**src/rtl/eer_pkt_pkg.sv**
```systemverilog
// Shared definitions for the EER-RL packet filter / dispatcher.
// Contents:
//   *_DEF          default field widths used by the header struct and the top
//   PKT_*          packet type codes (5..7 are reserved)
//   BROADCAST_ID   all-ones destination; sliced down to the node ID width
//   hdr_t          header record at the default widths
//   state_t        dispatcher FSM states
package eer_pkt_pkg;

  localparam int WORD_WIDTH_DEF = 16;
  localparam int PKT_TYPE_W_DEF = 3;
  localparam int SEQ_W_DEF      = 8;

  localparam int unsigned PKT_HELLO       = 0;
  localparam int unsigned PKT_CH_ANNOUNCE = 1;
  localparam int unsigned PKT_JOIN        = 2;
  localparam int unsigned PKT_DATA        = 3;
  localparam int unsigned PKT_FEEDBACK    = 4;

  // Wide enough for any sensible node ID width; users take the low bits.
  localparam logic [63:0] BROADCAST_ID = '1;

  typedef struct packed {
    logic [PKT_TYPE_W_DEF-1:0] ptype;
    logic [WORD_WIDTH_DEF-1:0] src;
    logic [WORD_WIDTH_DEF-1:0] dst;
    logic [SEQ_W_DEF-1:0]      seq;
  } hdr_t;

  typedef enum logic [1:0] {
    ST_IDLE,
    ST_LOOKUP,
    ST_ISSUE,
    ST_WAIT
  } state_t;

endpackage

```
**src/rtl/pkt_hdr_fifo.sv**
```systemverilog
// Synchronous FIFO of packet headers.
// Ports:
//   clk, nrst      clock, asynchronous active-low reset (empties the FIFO)
//   push, wr_data  write strobe and header; ignored while full
//   pop, rd_data   read strobe; rd_data shows the head entry while !empty
//   full, empty    status flags
// Pointers carry one extra wrap bit so full and empty are distinguishable
// without a separate occupancy counter.
module pkt_hdr_fifo
  import eer_pkt_pkg::*;
#(
  parameter type T     = hdr_t,
  parameter int  DEPTH = 4
) (
  input  logic clk,
  input  logic nrst,
  input  logic push,
  input  T     wr_data,
  input  logic pop,
  output T     rd_data,
  output logic full,
  output logic empty
);

  localparam int AW = $clog2(DEPTH);

  T           mem [DEPTH];
  logic [AW:0] wr_ptr_reg;
  logic [AW:0] rd_ptr_reg;
  logic        push_ok;
  logic        pop_ok;

  assign push_ok = push && !full;
  assign pop_ok  = pop && !empty;

  // Storage carries no reset; stale entries are never visible while empty.
  always_ff @(posedge clk) begin
    if (push_ok) begin
      mem[wr_ptr_reg[AW-1:0]] <= wr_data;
    end
  end

  always_ff @(posedge clk or negedge nrst) begin
    if (!nrst) begin
      wr_ptr_reg <= '0;
      rd_ptr_reg <= '0;
    end else begin
      if (push_ok) wr_ptr_reg <= wr_ptr_reg + (AW+1)'(1);
      if (pop_ok)  rd_ptr_reg <= rd_ptr_reg + (AW+1)'(1);
    end
  end

  assign rd_data = mem[rd_ptr_reg[AW-1:0]];
  assign empty   = (wr_ptr_reg == rd_ptr_reg);
  assign full    = (wr_ptr_reg[AW] != rd_ptr_reg[AW]) &&
                   (wr_ptr_reg[AW-1:0] == rd_ptr_reg[AW-1:0]);

endmodule

```
**src/rtl/pkt_filter_dispatch.sv**
```systemverilog
// Packet filter and dispatcher for one routing node.
// Headers are buffered in a FIFO, then filtered (reserved type, address,
// duplicate/echo) and each survivor is handed to exactly one unit through a
// one-cycle enable, followed by a wait for unitDone bounded by TIMEOUT.
// Ports:
//   clk, nrst                 clock, asynchronous active-low reset
//   newpkt, fPktType, fSourceID, fDestinationID, fPktSeq   header input
//   myNodeID                  local node ID (quasi-static)
//   unitDone                  completion strobe from the enabled unit
//   pktReady                  FIFO not full
//   en_QTU/KCH/MNI/reward/fwd, iAmDestination   one-cycle dispatch enables
//   curSourceID               source of the packet in ISSUE/WAIT
//   dropCount                 saturating count of filtered packets
//   overflow, timeoutErr      sticky error flags
module pkt_filter_dispatch
  import eer_pkt_pkg::*;
#(
  parameter int WORD_WIDTH = WORD_WIDTH_DEF,
  parameter int PKT_TYPE_W = PKT_TYPE_W_DEF,
  parameter int SEQ_W      = SEQ_W_DEF,
  parameter int QDEPTH     = 4,
  parameter int DUP_DEPTH  = 4,
  parameter int TIMEOUT    = 64,
  parameter int CNT_W      = 8
) (
  input  logic                  clk,
  input  logic                  nrst,
  input  logic                  newpkt,
  input  logic [PKT_TYPE_W-1:0] fPktType,
  input  logic [WORD_WIDTH-1:0] fSourceID,
  input  logic [WORD_WIDTH-1:0] fDestinationID,
  input  logic [SEQ_W-1:0]      fPktSeq,
  input  logic [WORD_WIDTH-1:0] myNodeID,
  input  logic                  unitDone,
  output logic                  pktReady,
  output logic                  en_QTU,
  output logic                  en_KCH,
  output logic                  en_MNI,
  output logic                  en_reward,
  output logic                  en_fwd,
  output logic                  iAmDestination,
  output logic [WORD_WIDTH-1:0] curSourceID,
  output logic [CNT_W-1:0]      dropCount,
  output logic                  overflow,
  output logic                  timeoutErr
);

  localparam int DUP_PTR_W = (DUP_DEPTH > 1) ? $clog2(DUP_DEPTH) : 1;
  localparam int TO_W      = $clog2(TIMEOUT) + 1;

  typedef struct packed {
    logic [PKT_TYPE_W-1:0] ptype;
    logic [WORD_WIDTH-1:0] src;
    logic [WORD_WIDTH-1:0] dst;
    logic [SEQ_W-1:0]      seq;
  } hdr_loc_t;

  hdr_loc_t fifo_wr_data;
  hdr_loc_t fifo_rd_data;
  hdr_loc_t hdr_reg;
  logic     fifo_full;
  logic     fifo_empty;
  logic     fifo_push;
  logic     fifo_pop;

  state_t state_reg;
  state_t state_next;

  logic [WORD_WIDTH-1:0] dup_src_reg [DUP_DEPTH];
  logic [SEQ_W-1:0]      dup_seq_reg [DUP_DEPTH];
  logic [DUP_DEPTH-1:0]  dup_valid_reg;
  logic [DUP_DEPTH-1:0]  dup_match;
  logic [DUP_PTR_W-1:0]  dup_ptr_reg;

  logic [TO_W-1:0]       to_cnt_reg;
  logic [CNT_W-1:0]      drop_cnt_reg;
  logic                  overflow_reg;
  logic                  timeout_reg;
  logic [WORD_WIDTH-1:0] cur_src_reg;

  logic is_hello, is_announce, is_join, is_data, is_feedback;
  logic dst_is_me, dst_is_bcast, type_ok, addr_ok, is_echo, drop;
  logic to_hit;
  logic accept;

  // ---------------------------------------------------------------- FIFO
  assign fifo_wr_data = '{ptype: fPktType, src: fSourceID,
                          dst: fDestinationID, seq: fPktSeq};
  // Only the current full flag gates a push; a same-cycle pop does not help.
  assign fifo_push = newpkt && !fifo_full;
  assign fifo_pop  = (state_reg == ST_IDLE) && !fifo_empty;

  pkt_hdr_fifo #(
    .T     (hdr_loc_t),
    .DEPTH (QDEPTH)
  ) u_fifo (
    .clk     (clk),
    .nrst    (nrst),
    .push    (fifo_push),
    .wr_data (fifo_wr_data),
    .pop     (fifo_pop),
    .rd_data (fifo_rd_data),
    .full    (fifo_full),
    .empty   (fifo_empty)
  );

  // ------------------------------------------------------- filter rules
  for (genvar gi = 0; gi < DUP_DEPTH; gi++) begin : g_dup
    assign dup_match[gi] = dup_valid_reg[gi] &&
                           (dup_src_reg[gi] == hdr_reg.src) &&
                           (dup_seq_reg[gi] == hdr_reg.seq);
  end

  always_comb begin
    is_hello     = (hdr_reg.ptype == PKT_TYPE_W'(PKT_HELLO));
    is_announce  = (hdr_reg.ptype == PKT_TYPE_W'(PKT_CH_ANNOUNCE));
    is_join      = (hdr_reg.ptype == PKT_TYPE_W'(PKT_JOIN));
    is_data      = (hdr_reg.ptype == PKT_TYPE_W'(PKT_DATA));
    is_feedback  = (hdr_reg.ptype == PKT_TYPE_W'(PKT_FEEDBACK));
    dst_is_me    = (hdr_reg.dst == myNodeID);
    dst_is_bcast = (hdr_reg.dst == BROADCAST_ID[WORD_WIDTH-1:0]);
    type_ok      = is_hello || is_announce || is_join || is_data || is_feedback;
    // Only JOIN and FEEDBACK are address-filtered.
    addr_ok      = !(is_join || is_feedback) || dst_is_me || dst_is_bcast;
    is_echo      = (hdr_reg.src == myNodeID);
    drop         = !type_ok || !addr_ok || (|dup_match) || is_echo;
  end

  assign to_hit = (to_cnt_reg == TO_W'(TIMEOUT - 1));
  assign accept = (state_reg == ST_LOOKUP) && !drop;

  // ------------------------------------------------------ state register
  always_ff @(posedge clk or negedge nrst) begin
    if (!nrst) begin
      state_reg <= ST_IDLE;
      hdr_reg   <= '0;
    end else begin
      state_reg <= state_next;
      if (fifo_pop) hdr_reg <= fifo_rd_data;
    end
  end

  // ---------------------------------------------------------- next state
  always_comb begin
    state_next = state_reg;
    case (state_reg)
      ST_IDLE:   if (!fifo_empty) state_next = ST_LOOKUP;
      ST_LOOKUP: state_next = drop ? ST_IDLE : ST_ISSUE;
      ST_ISSUE:  state_next = unitDone ? ST_IDLE : ST_WAIT;
      ST_WAIT:   if (unitDone || to_hit) state_next = ST_IDLE;
      default:   state_next = ST_IDLE;
    endcase
  end

  // ------------------------------------------------------------ outputs
  always_comb begin
    en_QTU         = 1'b0;
    en_KCH         = 1'b0;
    en_MNI         = 1'b0;
    en_reward      = 1'b0;
    en_fwd         = 1'b0;
    iAmDestination = 1'b0;
    if (state_reg == ST_ISSUE) begin
      en_QTU         = is_hello;
      en_KCH         = is_announce;
      en_MNI         = is_join;
      en_reward      = is_feedback;
      iAmDestination = is_data && dst_is_me;
      en_fwd         = is_data && !dst_is_me;
    end
  end

  // ------------------------------------ counters, cache and sticky flags
  always_ff @(posedge clk or negedge nrst) begin
    if (!nrst) begin
      for (int i = 0; i < DUP_DEPTH; i++) begin
        dup_src_reg[i] <= '0;
        dup_seq_reg[i] <= '0;
      end
      dup_valid_reg <= '0;
      dup_ptr_reg   <= '0;
      to_cnt_reg    <= '0;
      drop_cnt_reg  <= '0;
      overflow_reg  <= 1'b0;
      timeout_reg   <= 1'b0;
      cur_src_reg   <= '0;
    end else begin
      if (newpkt && fifo_full) overflow_reg <= 1'b1;

      if ((state_reg == ST_LOOKUP) && drop && (drop_cnt_reg != '1)) begin
        drop_cnt_reg <= drop_cnt_reg + CNT_W'(1);
      end

      // Accepted packets overwrite the oldest cache slot (round robin).
      if (accept) begin
        for (int i = 0; i < DUP_DEPTH; i++) begin
          if (dup_ptr_reg == DUP_PTR_W'(i)) begin
            dup_src_reg[i]   <= hdr_reg.src;
            dup_seq_reg[i]   <= hdr_reg.seq;
            dup_valid_reg[i] <= 1'b1;
          end
        end
        dup_ptr_reg <= (dup_ptr_reg == DUP_PTR_W'(DUP_DEPTH - 1)) ?
                       '0 : dup_ptr_reg + DUP_PTR_W'(1);
        cur_src_reg <= hdr_reg.src;
      end

      if (state_reg == ST_ISSUE) begin
        to_cnt_reg <= '0;
      end else if (state_reg == ST_WAIT) begin
        to_cnt_reg <= to_cnt_reg + TO_W'(1);
        if (!unitDone && to_hit) timeout_reg <= 1'b1;
      end
    end
  end

  assign pktReady    = !fifo_full;
  assign curSourceID = cur_src_reg;
  assign dropCount   = drop_cnt_reg;
  assign overflow    = overflow_reg;
  assign timeoutErr  = timeout_reg;

endmodule

```
**config.mk**
```make
export PLATFORM = ihp-sg13g2
export DESIGN_NAME = pkt_filter_dispatch
export DESIGN_NICKNAME = d
export VERILOG_FILES = /design/src/rtl/eer_pkt_pkg.sv /design/src/rtl/pkt_hdr_fifo.sv /design/src/rtl/pkt_filter_dispatch.sv
export SDC_FILE = /design/constraint.sdc
export NUM_CORES = 1
export LEC_CHECK = 0
export BUFFER_PORTS_ARGS = -buffer_cell sg13g2_buf_1
export CAP_MARGIN = 20
export CORE_MARGIN = 20
export CORE_UTILIZATION = 55
export CTS_CLUSTER_DIAMETER = 200
export CTS_CLUSTER_SIZE = 8
export DETAILED_ROUTE_END_ITERATION = 10
export PLACE_DENSITY = 0.82
export SLEW_MARGIN = 20
export SYNTH_ARGS = -nofsm -noshare
export SYNTH_HDL_FRONTEND = slang
export SYNTH_HIERARCHICAL = 1
export SYNTH_SLANG_ARGS = --single-unit
```
**constraint.sdc**
```tcl
create_clock -name clk -period 1.9 [get_ports clk]
set_clock_uncertainty 0.05 [all_clocks]
set_input_delay 0.285 -clock clk [delete_from_list [all_inputs] [get_ports clk]]
set_output_delay 0.285 -clock clk [all_outputs]
set_load 0.05 [all_outputs]
```
==> results.md, run 1 <==
- Status: complete, but fails checks
- Failing checks: negative setup slack
- Req. time, crit path: slightly above 2 ns
- Setup crit end kind: flip-flop
- Worst IR Drop VDD: 12.24 mV
- Vias in the first global route: 10930
- Max reg flops: 172
- Pleak: roughly 1400 nW
- Arrival @ worst endpoint: about 2.2 ns
- Avg Cell Area, Syn: 26.55 um^2
- Reg2reg setup slack: -0.14 ns
- First-pass GRT wire length: 80.46 mm
- Crit-path max FO: 4
- Rows: 61
- Total power: 33.96 mW
- Tot GR Track Use: 9.317%
- Slew headroom: 82.83%
- # Taps: 0
- Drt total wl: ~54 mm
- Initial antenna violation count: 0
- Synth Instances: about 1100
- Clock transition at path regs: 0.03 ns
- FF-to-FF Start: hdr_reg[9]
- Via count: 10020
- Most frequent cell after synthesis: dfrbpq_1
- Crit path launch type: flip-flop
- Pwr dens: 938.9 nW/um^2
- Wire per inst: 33.30 um
- Inserted Clock Buffers: 54
- Max-fanout violation count: 0
- Top Ports: 96
- Distinct cells, synth: 31
- Worst hold slack: 0.1292 ns
- Yosys warns: 4
- Die W: 273.6 um
- Main synth FF type: dfrbpq_1
- CORE AREA: between 50000 and 60000 um^2
- Drt first pass iters: 4
- Synth-to-layout area growth: 20.55%
- Grt ovf: 0
- Final core utilization: 67.24%
- Critical Setup Path Class: flip-flop to flip-flop
- # DRC: 0
- # hold bufs at CTS: 0
- Storage cell area: 17560 um^2
- Final ANT Viol Nets: 0
- Vias/cell: 6.206
- Fin crit share: 107.6%
- Share of layout cells above drive strength 1: a little under an eighth
- Final setup violation count: 84
- Fmax: 489.2 MHz
- Maximum clock insertion buffer count: 3
- Skew-Pair Late Insertion Delay: 0.32 ns
- Seq/Total Area, Yosys: 58.46%
- Worst hold path class: primary input to flip-flop
- CTS tree: built
- Largest net degree at the start of global routing: 9
- Clk sinks: 358
- Reg2Reg Depth: 14
- Worst setup margin: -0.1441 ns
- Worst slack at placement: -0.3106 ns
- Mapped Area: about 30000 um^2
- Slew of the pin with the lowest slew margin: 0.4304 ns
- CTS root buffer: buf_8
- Commonest cells post-synth: dfrbpq_1, mux2_1, xnor2_1
- Die height: 273.6 um
- Synth area leaders: dfrbpq_1, mux2_1, xnor2_1, mux4_1, buf_8
- H-tree depth: 3
- Hpwl dp: 39.48 mm
- Reg2reg end: dup_src_reg[52]
- Period minus WS final: 2.044 ns
- Nets: 1675
- I/O Buffers: between 90 and 100
- #FFs+latches synth: about 360
- Area leader, netlist: dfrbpq_1
- RD Place Congestion: 0.4935
- Diodes inserted: 0
- Die ar.: 74830 um^2
- Max cap viols: 0
- Initial Utilization: between 50% and 60%
- Iter 0 DRT Violations: 557
- CP Capture Point: dup_src_reg[52]
- Hold Violations, Final: 0
- Top cell type's share of synthesized area: between 50% and 60%
- Area taken by multi-input logic gates: approximately 11000 um^2
- Critical Path Start: hdr_reg[9]
- RSZ-0062 raised after global routing: yes
- Fillers: roughly 2200
- Max-slew violation count: 0
==> critical path, cell delays in order (launching register included) <==
cell	delay (ns)
dfrbpq_2	0.20
buf_8	0.08
xor2_1	0.10
nor4_2	0.15
nand4_1	0.12
buf_2	0.12
buf_8	0.08
a22oi_1	0.13
nand4_1	0.13
buf_2	0.12
buf_8	0.08
nor3_2	0.13
buf_8	0.15
buf_16	0.08
mux2_1	0.18
==> report_power, final <==
group	total, mW	switching, mW	internal, mW
Combinational	10.8	4.49	6.28
Clock	6.14	2.14	4.00
Sequential	17.1	1.63	15.4
==> cell usage in the layout, fill, tap and decap left out, types with 4 or more instances in the layout <==
| cell type | instances |
|---|---|
| nor2_1 | 11 |
| nand4_1 | 34 |
| mux4_1 | 43 |
| xnor2_1 | 124 |
| mux2_1 | 327 |
| nor4_2 | 10 |
| buf_1 | 237 |
| tiehi | 172 |
| o21ai_1 | 12 |
| dfrbpq_2 | 13 |
| nor4_1 | 5 |
| a22oi_1 | 7 |
| nand2_1 | 20 |
| buf_16 | 57 |
| inv_1 | 22 |
| buf_4 | 8 |
| buf_8 | 49 |
| buf_2 | 41 |
| nand3_1 | 9 |
| nand2b_1 | 9 |
| nor3_1 | 17 |
| xor2_1 | 20 |
| a21o_1 | 4 |
| dfrbpq_1 | 345 |
==> worst min path at each step <==
| stage | from | endpoint | slack [ns] | cells past startpoint |
|---|---|---|---|---|
| floorplan | dup_valid_reg[3] | dup_valid_reg[3] | 0.21 | 1 |
| global placement | dup_valid_reg[3] | dup_valid_reg[3] | 0.22 | 1 |
| detailed placement | overflow | overflow | 0.23 | 1 |
| CTS | newpkt | overflow | 0.11 | 2 |
| global route | newpkt | overflow | 0.1 | 2 |
| finish | newpkt | overflow | 0.13 | 2 |
==> per-stage QoR <==
stage | instance area, um^2 | TNS (ns) | std cells
2_1_floorplan | 31240 | 0 | 1301
3_3_place_gp | 33030 | -20.96 | 1538
3_5_place_dp | 33030 | -24.02 | 1538
4_1_cts | 35820 | -3.190 | 1608
5_1_grt | 36170 | -10.56 | 1614
6_report | 36170 | -5.402 | 1614
==> logic make-up after synthesis <==
kind of cell,after synthesis,synth area share [%]
AND/OR/NAND/NOR,129,4.282
AO/OA/AOI/OAI,26,0.8942
buffers and inverters,102,4.137
XOR/XNOR,144,6.967
multiplexers,370,25.24
other,1,0.02419
flip-flops,358,58.46
==> final cells by class <==
class | instances | share of cell area [%]
multi-input cells | 669 | 31.19
clock inverters | 1 | 0.02007
clock buffers | 57 | 6.607
repair buffers | 335 | 9.843
inverters | 22 | 0.3311
tie cells | 172 | 3.452
flip-flops and latches | 358 | 48.56
==> per-layer routing <==
metal   GRT usage (%)  routed length (um)  part of all wire [%]
Metal2          23.87               29460                    55
Metal3          14.05               22350                    42
Metal4         0.3876                1940                   3.6
Metal5              0                   0                     0
==> what timing repair did <==
| action | CTS | global route |
|---|---|---|
| setup endpoints to repair | 100 | 137 |
| setup buffers | 13 | 7 |
| pin swaps | 8 | 18 |
| gates resized for setup | 23 | 44 |
No activity file was read; power rests on OpenSTA's default activity.
==> run 2, diff against run 1 <==
==> constraint.sdc (replaced) <==
create_clock -name clk -period 1.9 [get_ports clk]
set_clock_uncertainty 0.05 [all_clocks]
set_input_delay 0.285 -clock clk [delete_from_list [all_inputs] [get_ports clk]]
set_output_delay 0.285 -clock clk [all_outputs]
set_load 0.005 [all_outputs]
==> run 2 against run 1 <==
- the run still ends with negative setup slack unresolved
- cell area shrank 0.86%
- sequential power about the same
- clock power about the same
- die area unchanged
- maximum frequency up 3.7%
- combinational power decreased by 6%
- hold slack better by 0.0050 ns
- worst setup slack better by 0.074 ns
- first-iteration DRC count decreased by 17%
- critical path type unchanged
==> results.md, run 2 (same netlist as run 1, synthesis figures left out) <==
- Nets: 1668
- Metal2 wire length: 28.75 mm
- Via count: 9925
- # DRC: 0
- Inserted Clock Buffers: 54
- Fillers: 2247
- Crit path launch type: flip-flop
- Clk sinks: 358
- Metal3 WL: 21.91 mm
- Post-DP Area: 33020 um^2
- Clock transition at path regs: 0.03 ns
- CTS root buffer: buf_8
- Commonest non-fill, non-tap cell in the layout: dfrbpq_1
- H-tree depth: 3
- Storage cell area: 17560 um^2
- Tot GR Track Use: a little under a tenth
- Slew of the pin with the lowest slew margin: 0.4245 ns
- Critical Setup Path Class: flip-flop to flip-flop
- Initial Utilization: 55.77%
- Die height: 273.6 um
- Final setup violation count: 47
- First-pass GRT wire length: 78.85 mm
- # hold bufs at CTS: 0
- Largest net degree at the start of global routing: 9
- Top Ports: 96
- CORE AREA: ~54000 um^2
- Final core utilization: about two thirds
- CTS tree: built
- Critical-path top delay cell: nor4_2
- DR top layer: Metal5
- Max cap viols: 0
- Cell family with most CP delay: buffers and inverters
- Post-route insts no fill: 1607
- WL Metal4: 1.595 mm
- Most frequent cells in the layout: dfrbpq_1, mux2_1, buf_1, tiehi, xnor2_1
- Arrival @ worst endpoint: about 2.1 ns
- FF-to-FF Start: hdr_reg[15]
- Slew headroom: 83.07%
- Critical Path Start: hdr_reg[15]
- Maximum clock insertion buffer count: 3
- Die ar.: 74830 um^2
- Total power: ~33 mW
- Worst IR Drop VDD: 13.91 mV
- Skew-Pair Late Insertion Delay: around 0.32 ns
- Worst setup margin: -0.07038 ns
- Cell Count Post-Placement: 1536
- Fin crit share: 103.7%
- Drt total wl: around 52 mm
- I/O Buffers: 95
- CP cell instances: buf_1, nand4_1, nor4_2, buf_2, nor3_1, a22oi_1, nand4_1, buf_2, buf_8, nor3_2, buf_2, buf_8, mux2_1
- Max-fanout violation count: 0
- Iter 0 DRT Violations: 462
- Hpwl dp: between 30 and 40 mm
- Drt first pass iters: 4
- Final ANT Viol Nets: 0
- Max-slew violation count: 0
- # Taps: 0
- Share of layout cells above drive strength 1: 10.77%
- Worst hold path class: primary input to flip-flop
- Hold Violations, Final: 0
- Vias/cell: between 6 and 7
- Status: complete, but fails checks
- Wire per inst: 32.52 um
- Die W: 273.6 um
- RSZ-0062 raised after global routing: yes
- Failing checks: negative setup slack
- Max reg flops: 172
- Crit-path max FO: 7
- Setup crit end kind: flip-flop
- Fmax: 507.5 MHz
- Diodes inserted: 0
- Min-Delay Startpoint: newpkt
- Req. time, crit path: 2.05 ns
- Worst path max stage delay: 0.23 ns
- CP dominant cell by count: buf_2
- Area taken by multi-input logic gates: 11300 um^2
- Initial antenna violation count: 0
- Period minus WS final: 1.970 ns
- CP Buf/Inv Count: 6
- Pwr dens: a little over 900 nW/um^2
- Pleak: 1426 nW
- Grt ovf: 0
- Rows: 61
- Synth-to-layout area growth: 19.52%
- Design Area, Final: around 36000 um^2
- RD Place Congestion: between 0.4 and 0.5
- Vias in the first global route: 10700
-- run 2: cell types whose count changed in the layout (fill, tap and decap cells not counted), moves of 2 or more --
cell      before  now
buf_1        237  242
buf_16        57   50
buf_2         41   38
buf_4          8    5
dfrbpq_1     345  347
dfrbpq_2      13   11
-- run 2: metal layers --
layer	global-route usage (%)	vias to the layer above
Metal5	0	-
Metal3	13.90	181
Metal2	23.23	4592
Metal4	0.2430	2
Metal1	-	5150
-- run 2: final timing paths --
kind | slack, ns | to | cells after the start
setup reg to reg | -0.07 | dup_src_reg[61] | 13
max in group asynchronous | 0.89 | hdr_reg[24] | 4
hold / removal | 0.13 | overflow | 2
min in group asynchronous | 0.38 | dup_seq_reg[17] | 2
setup / recovery | -0.07 | dup_src_reg[61] | 13
hold reg to reg | 0.23 | timeoutErr | 1
-- run 2: through the flow --
step           TNS, ns  setup slack (ns)  hold slack [ns]
2_1_floorplan        0            0.1836           0.2130
3_3_place_gp    -13.33           -0.2091           0.2237
3_5_place_dp    -14.45           -0.2606           0.2221
4_1_cts        -0.4749          -0.04070          0.09637
5_1_grt         -5.767           -0.1501          0.09888
6_report        -1.655          -0.07038           0.1341
-- run 2: power by group --
part	total [mW]	switching (mW)	internal, mW
registers	17.0	1.63	15.4
clock network	6.12	2.12	4.00
logic	10.1	3.96	6.10
-- run 2: layout make-up --
| type | count | share of cell area [%] |
|---|---|---|
| multi-input cells | 669 | 31.52 |
| clock buffers | 57 | 6.664 |
| flip-flops and latches | 358 | 48.97 |
| clock inverters | 1 | 0.02024 |
| inverters | 22 | 0.3340 |
| repair buffers | 328 | 9.012 |
| tie cells | 172 | 3.481 |
-- run 2: repair_timing --
item | CTS | global route
gates resized for setup | 14 | 31
endpoints found under the setup margin | 114 | 184
pin swaps | 6 | 10
setup buffers | 5 | 10
==> run 3, diff against run 2 <==
==> constraint.sdc (replaced) <==
create_clock -name clk -period 1.9 [get_ports clk]
set_clock_uncertainty 0.05 [all_clocks]
set_input_delay 0.285 -clock clk [delete_from_list [all_inputs] [get_ports clk]]
set_output_delay 0.285 -clock clk [all_outputs]
set_load 0.1 [all_outputs]
==> run 3 against run 2 <==
- the flow still finishes with violations (negative setup slack)
- critical endpoint is now dup_seq_reg[29]
- clock power is essentially flat
- largest cell class unchanged
- maximum frequency shrank 2.0%
- hold slack gained 0.0045 ns
==> results.md, run 3 (same netlist as run 1, synthesis figures left out) <==
- Metal2 usage: 23.42%
- Initial antenna violation count: 0
- CTS tree: built
- Nets: roughly 1700
- Clk sinks: 358
- FF-to-FF Start: hdr_reg[9]
- Vias/cell: 6.136
- GR peak layer: Metal2
- Skew-Pair Late Insertion Delay: 0.32 ns
- Worst hold path class: primary input to flip-flop
- H-tree depth: 3
- Clock transition at path regs: 0.03 ns
- Req. time, crit path: between 2 and 2.5 ns
- Design Area, Final: 36240 um^2
- Most frequent cells in the layout: dfrbpq_1, mux2_1, buf_1, tiehi, xnor2_1
- RSZ-0062 raised after global routing: yes
- Max-slew violation count: 0
- Final setup violation count: 72
- Post-DP Area: 33010 um^2
- Max-fanout violation count: 0
- Min-Delay Startpoint: newpkt
- Reg2Reg Depth: 12
- First-pass GRT wire length: between 70 and 80 mm
- Hold endpoint: overflow
- Share of layout cells above drive strength 1: 12.72%
- Crit path launch type: flip-flop
- Synth-to-layout area growth: 20.78%
- Failing checks: negative setup slack
- Drt first pass iters: 5
- Die ar.: 74830 um^2
- Slew headroom: 82.31%
- Crit-path max FO: 8
- Reg2reg setup slack: -0.11 ns
- Reg power frac: 49.7%
- CTS root buffer: buf_8
- Iter 0 DRT Violations: roughly 460
- Hold Violations, Final: 0
- Grt ovf: 0
- Inserted Clock Buffers: 54
- Max cap viols: 0
- Initial Utilization: 55.77%
- CORE AREA: about 54000 um^2
- Tot GR Track Use: under 10%
- Slew of the pin with the lowest slew margin: 0.4434 ns
- Fillers: 2248
- Reg2reg end: dup_seq_reg[29]
- I/O Buffers: between 90 and 100
- Max reg flops: 172
- Vias in the first global route: 10840
- Final core utilization: 67.36%
- Largest net degree at the start of global routing: 9
- Metal4 usage in global routing: 0.2719%
- Sw power: 8.634 mW
- # hold bufs at CTS: 0
- Metal3 usage: 13.75%
- Hold Path Cell Cnt: 2
- # DRC: 0
- Comb pwr share: around 32%
- Fmax: approximately 500 MHz
- Via count: just under 10000
- Hpwl dp: 39.11 mm
- Setup crit end kind: flip-flop
- Final ANT Viol Nets: 0
- Die height: 273.6 um
- RD Place Congestion: 0.4965
- Setup TNS: -3.460 ns
- Maximum clock insertion buffer count: 3
- Drt total wl: 52.37 mm
- # Taps: 0
- Status: complete, but fails checks
- Diodes inserted: 0
- Wire per inst: about 32 um
- Total power: 34.32 mW
- Period minus WS final: about 2 ns
- Arrival @ worst endpoint: 2.16 ns
- Pwr dens: 947.0 nW/um^2
- Fin crit share: 105.9%
- Critical Setup Path Class: flip-flop to flip-flop
- Die W: 273.6 um
- Worst setup margin: -0.1116 ns
- Sw Share: 25.16%
- Rows: 61
- P_int: 25.68 mW
- Worst IR Drop VDD: 13.13 mV
- Commonest non-fill, non-tap cell in the layout: dfrbpq_1
- Pleak: 1408 nW
- Top Ports: 96
- Clock power share: 17.8%
run 3: cell types whose count changed in the layout (fill, tap and decap cells not counted), moves of 4 or more:
cell,before,now
buf_2,38,50
nor4_2,11,15
buf_1,242,234
dfrbpq_2,11,19
buf_8,50,45
buf_16,50,56
buf_4,5,13
nor4_1,4,0
dfrbpq_1,347,339
run 3: layout make-up:
class | instances | area, um^2 | share of cell area [%]
repair buffers | 341 | 3553 | 9.804
inverters | 22 | 119.8 | 0.3305
clock inverters | 1 | 7.258 | 0.02003
clock buffers | 57 | 2390 | 6.595
multi-input cells | 669 | 11350 | 31.31
tie cells | 172 | 1248 | 3.445
flip-flops and latches | 358 | 17570 | 48.50
run 3: worst max path at each step:
stage / end / slack [ns] / cells past startpoint / startpoint
after detailed placement: dup_seq_reg[8] / -0.30 / 11 / myNodeID[13]
after global placement: dup_seq_reg[11] / -0.25 / 11 / myNodeID[6]
after global routing: dup_src_reg[54] / -0.20 / 12 / hdr_reg[9]
final: dup_seq_reg[29] / -0.11 / 12 / hdr_reg[9]
after floorplan: en_KCH / -0.16 / 4 / state_reg[0]
after CTS: dup_seq_reg[30] / -0.08 / 12 / hdr_reg[15]
run 3: power by group through the flow:
stage	clock network (mW)	registers, mW	logic, mW
finish	6.12	17.1	11.1
global placement	0	17.0	10.4
detailed placement	0	17.1	10.6
CTS	6.16	17.0	10.9
floorplan	0	17.2	7.65
global route	6.42	17.4	11.9
run 3: metrics by stage:
stage                     std cells  worst slack [ns]  hold WS, ns
after floorplan                1301           -0.1619       0.2130
after global placement         1539           -0.2458       0.2229
after detailed placement       1539           -0.3021       0.2252
after CTS                      1612          -0.07824       0.1141
after global routing           1620           -0.1956       0.1069
final                          1620           -0.1116       0.1387
run 3: layer usage:
layer	part of all wire (%)	wire length, um
Metal5	0.29	151
Metal2	56	29360
Metal4	2.1	1125
Metal3	42	21740
run 3: what timing repair did:
action	in CTS	in global routing
gates resized for setup	23	61
pin swaps	10	20
setup buffers	15	14
gates cloned	0	0
endpoints found under the setup margin	117	156
run 3: critical path: stages (launching register included):
cell and delay, ns:
dfrbpq_1 0.18, buf_2 0.09, xor2_1 0.11, nor4_2 0.14, nand4_1 0.20, buf_2 0.14, a22oi_1 0.10, nand4_1 0.17
buf_2 0.16, nor3_2 0.17, buf_2 0.13, buf_8 0.09, mux2_1 0.15
